## config.mk

```make
export PLATFORM = ihp-sg13g2
export DESIGN_NAME = filter_bank_loader
export DESIGN_NICKNAME = d
export VERILOG_FILES = /design/src/rtl/filter_bank_loader.sv
export SDC_FILE = /design/constraint.sdc
export NUM_CORES = 1
export LEC_CHECK = 0
export BUFFER_PORTS_ARGS = -buffer_cell sg13g2_buf_1
export CAP_MARGIN = 15
export CORE_UTILIZATION = 40
export CTS_CLUSTER_SIZE = 6
export DETAILED_ROUTE_END_ITERATION = 10
export SYNTH_ARGS = -nofsm -noshare
export SYNTH_HDL_FRONTEND = slang
export SYNTH_SLANG_ARGS = --single-unit
```

## constraint.sdc

```tcl
create_clock -name clk -period 1.8 [get_ports clk]
set_clock_uncertainty 0.15 [all_clocks]
set_input_delay 0.09 -clock clk [delete_from_list [all_inputs] [get_ports clk]]
set_output_delay 0.09 -clock clk [all_outputs]
set_load 0.05 [all_outputs]
```

## src/rtl/filter_bank_loader.sv

```systemverilog
// filter_bank_loader
// Streams 27 coefficients (channel outermost, then row, then column) into one
// of four 3x3x3 filter banks selected at load start. Optional s_last framing
// check is compiled in with the macro FILTER_LOADER_LAST_CHECK_EN.
module filter_bank_loader #(
  parameter int WIDTH = 8
) (
  input  logic                               clk,
  input  logic                               rst_n,
  input  logic                               load_start,
  input  logic [1:0]                         load_sel,
  input  logic                               s_valid,
  output logic                               s_ready,
  input  logic [WIDTH-1:0]                   s_data,
  input  logic                               s_last,
  output logic [2:0][2:0][2:0][WIDTH-1:0]    Filter1,
  output logic [2:0][2:0][2:0][WIDTH-1:0]    Filter2,
  output logic [2:0][2:0][2:0][WIDTH-1:0]    Filter3,
  output logic [2:0][2:0][2:0][WIDTH-1:0]    Filter4,
  output logic [3:0]                         bank_valid,
  output logic                               busy,
  output logic                               done,
  output logic                               err
);

  typedef enum logic [1:0] {
    IDLE = 2'd0,
    LOAD = 2'd1,
    DONE = 2'd2
  } state_t;

  state_t state_r, state_s;

  logic [3:0][2:0][2:0][2:0][WIDTH-1:0] bank_r;
  logic [1:0] sel_r;
  logic [4:0] beat_r;
  logic [1:0] i_r, j_r, k_r;
  logic       s_ready_r, busy_r, done_r, err_r;
  logic [3:0] bank_valid_r;

  logic accept_s, last_beat_s, frame_err_s, write_s, start_s;

  assign start_s     = (state_r == IDLE) && load_start;
  // s_ready_r is only ever high in LOAD, so the handshake implies LOAD.
  assign accept_s    = s_valid && s_ready_r;
  assign last_beat_s = (beat_r == 5'd26);

`ifdef FILTER_LOADER_LAST_CHECK_EN
  assign frame_err_s = accept_s && (s_last != last_beat_s);
`else
  // s_last plays no role when framing is not checked.
  logic unused_last_s;
  assign unused_last_s = s_last;
  assign frame_err_s   = 1'b0;
`endif

  // A mismatching beat is dropped rather than written.
  assign write_s = accept_s && !frame_err_s;

  assign Filter1    = bank_r[0];
  assign Filter2    = bank_r[1];
  assign Filter3    = bank_r[2];
  assign Filter4    = bank_r[3];
  assign bank_valid = bank_valid_r;
  assign s_ready    = s_ready_r;
  assign busy       = busy_r;
  assign done       = done_r;
  assign err        = err_r;

  // Next-state logic for the IDLE/LOAD/DONE sequencer.
  always_comb begin
    state_s = state_r;
    case (state_r)
      IDLE: begin
        if (load_start) state_s = LOAD;
        else            state_s = IDLE;
      end
      LOAD: begin
        if (frame_err_s)                  state_s = IDLE;
        else if (accept_s && last_beat_s) state_s = DONE;
        else                              state_s = LOAD;
      end
      DONE:    state_s = IDLE;
      default: state_s = IDLE;
    endcase
  end

  // State register plus status outputs registered from the next state.
  always_ff @(posedge clk or negedge rst_n) begin
    if (!rst_n) begin
      state_r   <= IDLE;
      s_ready_r <= 1'b0;
      busy_r    <= 1'b0;
      done_r    <= 1'b0;
    end else begin
      state_r   <= state_s;
      s_ready_r <= (state_s == LOAD);
      busy_r    <= (state_s == LOAD) || (state_s == DONE);
      done_r    <= (state_s == DONE);
    end
  end

  // Target bank capture and row/column/channel beat position tracking.
  always_ff @(posedge clk or negedge rst_n) begin
    if (!rst_n) begin
      sel_r  <= 2'd0;
      beat_r <= 5'd0;
      i_r    <= 2'd0;
      j_r    <= 2'd0;
      k_r    <= 2'd0;
    end else if (start_s) begin
      sel_r  <= load_sel;
      beat_r <= 5'd0;
      i_r    <= 2'd0;
      j_r    <= 2'd0;
      k_r    <= 2'd0;
    end else if (write_s) begin
      beat_r <= beat_r + 5'd1;
      if (j_r == 2'd2) begin
        j_r <= 2'd0;
        if (i_r == 2'd2) begin
          i_r <= 2'd0;
          k_r <= k_r + 2'd1;
        end else begin
          i_r <= i_r + 2'd1;
        end
      end else begin
        j_r <= j_r + 2'd1;
      end
    end
  end

  // Coefficient storage: only the selected bank is written, one beat at a time.
  always_ff @(posedge clk or negedge rst_n) begin
    if (!rst_n) begin
      bank_r <= '0;
    end else if (write_s) begin
      bank_r[sel_r][i_r][j_r][k_r] <= s_data;
    end
  end

  // Bank valid flags: dropped when a load of that bank starts, set on its last beat.
  always_ff @(posedge clk or negedge rst_n) begin
    if (!rst_n) begin
      bank_valid_r <= 4'b0000;
    end else if (start_s) begin
      bank_valid_r[load_sel] <= 1'b0;
    end else if (write_s && last_beat_s) begin
      bank_valid_r[sel_r] <= 1'b1;
    end
  end

  // Sticky framing error, cleared by the next accepted load request.
  always_ff @(posedge clk or negedge rst_n) begin
    if (!rst_n) begin
      err_r <= 1'b0;
    end else if (start_s) begin
      err_r <= 1'b0;
    end else if (frame_err_s) begin
      err_r <= 1'b1;
    end
  end

endmodule
```

Word-level counts from Yosys, hierarchy flattened

Cells that the tools add are included.

Flip-flop bits (word level): 887
Bits in latches: 0
Bits in writable memories: 0
ROM bits: 0
Bits of input ports: 15
Output and inout bits: 872
Memories kept: 0

$add $sub $neg: 4
Multipliers: 0
Divide/modulo/power cells: 0
$lt $le $gt $ge: 10
Equal/unequal tests: 6
Shifts and indexed selects: 0
Muxes and demuxes: 32
Bitwise logic cells: 3
Reduce and logical (&&, ||, !) cells: 16

Operators with widths:

| operator                                                           | number |
|---|---|
| bitwise mux 864 bit                                                | 1 |
| demux 216 bit (select 2 bit)                                       | 1 |
| two-way mux 216 bit                                                | 1 |
| demux 72 bit (select 2 bit)                                        | 1 |
| two-way mux 72 bit                                                 | 1 |
| demux 24 bit (select 2 bit)                                        | 1 |
| two-way mux 2 bit                                                  | 12 |
| two-way mux 24 bit                                                 | 1 |
| demux 8 bit (select 2 bit)                                         | 1 |
| less-than comparator 2 x 3 -> 1 bit (second input constant)        | 5 |
| greater-or-equal comparator 2 x 1 -> 1 bit (second input constant) | 5 |
| two-way mux 5 bit                                                  | 2 |
| logical AND 1 bit                                                  | 8 |
| two-way mux 4 bit                                                  | 2 |
| two-way mux 8 bit                                                  | 1 |
| nonzero test 2 bit                                                 | 4 |
| adder 2 x 1 -> 2 bit (second input constant)                       | 3 |
| equality test 2 bit (second input constant)                        | 3 |
| adder 5 x 1 -> 5 bit (second input constant)                       | 1 |
| equality test 5 bit (second input constant)                        | 1 |
| bitwise AND 4 bit                                                  | 1 |
| demux 1 bit (select 2 bit)                                         | 2 |
| equality test 2 x 1 -> 1 bit (second input constant)               | 2 |
| two-way mux 1 bit                                                  | 4 |
| other kinds (7)                                                    | 7 |

Logic depth before layout (Yosys ltp)

Word-level depth: 11
Depth in mapped cells: 9
Depth with buffers taken out: 4

Worst setup path after synthesis

No wires, ideal clock.

Path kind: reg-to-reg
From: register, netlist name state_r[0]
To: register bank_r, in the netlist Filter1[72]
Setup time: 0.123 ns
Arrival: 1.192 ns
Data required time: 1.527 ns
Setup slack: 0.335 ns
Cell stages (with the launch flop): 10
Path buffers: 5
Period minus slack after synthesis: 1.465 ns
Cells stage by stage: dfrbpq_1 > buf_8 > nand2_2 > buf_4 > or2_1 > buf_4 > buf_8 > nor2_2 > buf_8 > mux2_1

RTL lines:

| item                          | line | text |
|---|---|---|
| end signal, assigned by index | 138  | `bank_r[sel_r][i_r][j_r][k_r] <= s_data;` |
| end, declared                 | 34   | `logic [3:0][2:0][2:0][2:0][WIDTH-1:0] bank_r;` |

Final worst setup path

From: register k_r[0]
To: register bank_r, in the netlist Filter3[48]

Cells in the longest elaborated chain, start to end: 11

RTL lines:

| item                                                                                                                           | line | text |
|---|---|---|
| start, declared                                                                                                                | 37   | `logic [1:0] i_r, j_r, k_r;` |
| start signal, assigned                                                                                                         | 123  | `k_r <= k_r + 2'd1;` |
| less-than comparator 2 x 3 -> 1 bit (implied by the code) / greater-or-equal comparator 2 x 1 -> 1 bit (equally long branches) | 138  |  |
| logical AND 1 bit (implied by the code)                                                                                        | 138  |  |
| two-way mux 8 bit (implied by the code)                                                                                        | 138  |  |
| demux 8 bit (select 2 bit) *                                                                                                   | 138  |  |
| two-way mux 24 bit (implied by the code) *                                                                                     | 138  |  |
| demux 24 bit (select 2 bit) *                                                                                                  | 138  |  |
| two-way mux 72 bit (implied by the code) *                                                                                     | 138  |  |
| demux 72 bit (select 2 bit) *                                                                                                  | 138  |  |
| two-way mux 216 bit (implied by the code) *                                                                                    | 138  |  |
| demux 216 bit (select 2 bit) *                                                                                                 | 138  |  |
| bitwise mux 864 bit *                                                                                                          | 138  |  |

Every way passes the cells marked *; elsewhere a longest branch is shown, timed or not.
A chain may end at the register's enable or synchronous reset.

==> impl_metrics.toml <==
[sta]
slew_viol_final = 0
setup_ws_ns = 0.0262
fmax_ghz = 0.564
max_slew.worst_pin.slew_ns = 0.638
period_needed_ns = 1.77
finalCritPeriodShare = 0.985
drv_fanout = 1
tns_ns = 0
rsz0062_at_grt = "yes"
holdWs_ns = 0.0466
slew_headroom = 0.746
hold_viol = 0
finalSetupViolCount = 0

[routing]
metal2Wirelength_um = 90300
drc = 0
highest_layer = "Metal5"
metal3WireLength_um = 79700
wl_per_cell_um = 48.8
first_pass_iters = 4
totalWireLength_um = 173000
viasPerCell = 6.26
vias = 22150
dr_wl_metal4_um = 2670
ant_nets = 0
drtIter0Drc = 1363

[cells_and_area]
antennaDiodeCount = 0
multiInputGateArea_mm2 = 0.0178
seq_area_mm2 = 0.0433
final_nets = 3545
final_util = 0.504
drive_above_1_share = 0.121
area_delta_synth_final_pct = 24.9
fill_cells = 8292

[clock_network]
clk_latency_ns = 0.41
cts_tree = "built"
root_buffer = "buf_16"
cts_buffers = 197
htreeDepth = 5
clkSinkCount = 884
clockBufferDepth = 4
clk_pin_slew_ns = 0.02

[power]
switching_share = 0.258
cellPowerDensity_mw_per_mm2 = 870
power_mw = 71.0
p_sw_mw = 18.3
irDropWorstVdd_v = 0.0140
pwr-share-comb = 0.182
p_leak_nw = 5730
seqPwrFrac = 0.481
intPower_mw = 52.6
p_clk_frac = 0.337

[floorplan]
ios = 887
die_w_um = 439
tap_cells = 0
row_count = 106
core_area_mm2 = 0.162
dieArea_mm2 = 0.193
start_util = 0.404
die_h_um = 439

[global_route]
grt_pass1_vias = 23872
grt_antenna_before_repair = 0
grt_max_degree = 17
grt_pass1_wl_um = 232000
track_usage = 0.112
gr-total-overflow = 0

[worst_setup_path]
path_class = "flop to flop"
setup.worst_path.end_class = "flop"
regToRegEndpoint = "Filter3[48]"
crit_family = "simple AND/OR/NAND/NOR gates"
cp_max_fo = 8
arrival_ns = 1.91
path_cells = "nor2_1 -> nand3_1 -> buf_1 -> nor2_2 -> mux2_1"
crit_required_ns = 1.94
r2r-start = "k_r[0]"
crit_path_max_incr_delay_ns = 0.30
worstRegToRegCells = 5
crit_path_top_delay_cell = "nand3_1"
crit_buf_inv = 1
critPathLaunchType = "flop"
ff2ff_setup_slack_ns = 0.03

[yosys]
synth.largest_area_cell = "dfrbpq_1"
synth_top_area_frac = 0.663
ys_seq_area_frac = 0.663
synth.area.top_cells = "dfrbpq_1, mux2_1, buf_8"
ys.flop_type = "dfrbpq_1"
synth.top_cells.by_count = "dfrbpq_1, mux2_1, buf_8"
ys_seq_elements = 884
synth.most_common_cell = "dfrbpq_1"
synthesis.area_mm2 = 0.0653
syn_nets = 2248
ys_types = 30
yosysWarningCount = 1
syn_inst = 2233
syn_area_per_cell_um2 = 29.2

[flow_run]
cap_viol_max_count = 0

[placement]
post-place-ws_ns = -0.0456
hpwl_um = 136000
gp_congestion = 0.599
io_buffer_count = 884

[min_path]
min_delay_path_depth = 2
min-delay-start = "s_data[1]"
hold_class = "input port to flop"
whs_endpoint = "Filter4[89]"

[run_status]
status = "finished, violations left"
violations = "fanout limit"
cell type report:
cell class                 count  share of cell area
sequential                   884               0.531
timing repair buffer        1362               0.134
inverter                       5            0.000334
clock buffer                 209               0.116
tie                            1           0.0000890
clock inverter                 1            0.000133
multi-input combinational   1079               0.219
layout by cell type, fill, tap and decap left out:
master         instances
buf_1               1216
nor2_1                17
a21oi_1                3
buf_16               210
nor3_2                 1
nor2b_2                3
buf_2                 79
nand2b_2              12
inv_1                  5
tielo                  1
nand2b_1              31
buf_4                 19
nand2_2                4
nand2_1               13
mux2_1               865
nor4_1                 2
nand4_1                2
or2_1                  5
buf_8                 37
xor2_1                 4
o21ai_1                9
nand3_1               32
nor2b_1                5
dfrbpq_1             884
nor3_1                 2
a21o_1                 3
nor2_2                62
inv_4                  1
dlygate4sd3_1         10
or4_1                  1
and2_1                 3
state kept, by name, summed over array words and instances (netlist names), 2 cells and up:
name and cells:
beat_r 5, j_r 2, sel_r 2, Filter2 216, i_r 2, bank_valid 4, Filter3 216, k_r 2
Filter1 216, Filter4 216
routing by layer:
metal   track usage  up-vias
Metal5            0        -
Metal1            -    11023
Metal4      0.00235        2
Metal3        0.186      247
Metal2        0.265    10878
how the worst max path moves through the flow:
stage | from | to | slack, ns | cells past startpoint
final | k_r[0] | Filter3[48] | 0.03 | 5
after global routing | k_r[1] | Filter1[44] | -0.13 | 6
after CTS | k_r[0] | Filter3[54] | 0.04 | 5
after detailed placement | k_r[0] | Filter2[128] | -0.05 | 6
after global placement | k_r[0] | Filter2[99] | -0.01 | 5
after floorplan | state_r[0] | Filter1[72] | 0.33 | 9
what timing repair did:
| action | 4_1_cts | 5_1_grt |
|---|---|---|
| gates cloned | 0 | 0 |
| setup endpoints to repair | 36 | 468 |
| endpoints found under the hold margin | 101 | 0 |
| pin swaps | 4 | 13 |
| gates resized for setup | 0 | 2 |
| hold buffers | 10 | 0 |
| setup buffers | 6 | 16 |
worst register-to-register path, delay by kind of cell (launching register included):
kind                   cells  stage delay, ns
buffers and inverters      1            0.18
flip-flops                 1            0.23
multiplexers               1            0.24
AND/OR/NAND/NOR            3            0.85
power groups by stage:
stage	Clock, mW	Sequential, mW	Combinational [mW]
finish	23.9	34.1	12.9
global route	24.7	34.4	13.6
CTS	23.9	34.1	13.0
detailed placement	0	34.3	13.0
global placement	0	34.3	12.9
floorplan	0	39.7	3.58
stage by stage:
stage | cells | instance area, um2
after floorplan | 2233 | 65300
after global placement | 3296 | 71400
after detailed placement | 3299 | 71400
after CTS | 3525 | 81200
after global routing | 3541 | 81600
final | 3541 | 81600
kinds of logic (layout without fill, tap and decap cells):
group	count (synthesis)	in the layout	share of synthesized area
flops	884	884	0.663
other cells	1	1	0.000111
simple gates	195	195	0.0295
compound gates	15	15	0.00225
xor+xnor	4	4	0.000889
buf+inv	269	1577	0.0639
mux	865	865	0.240
(Power assumes the default switching activity.)
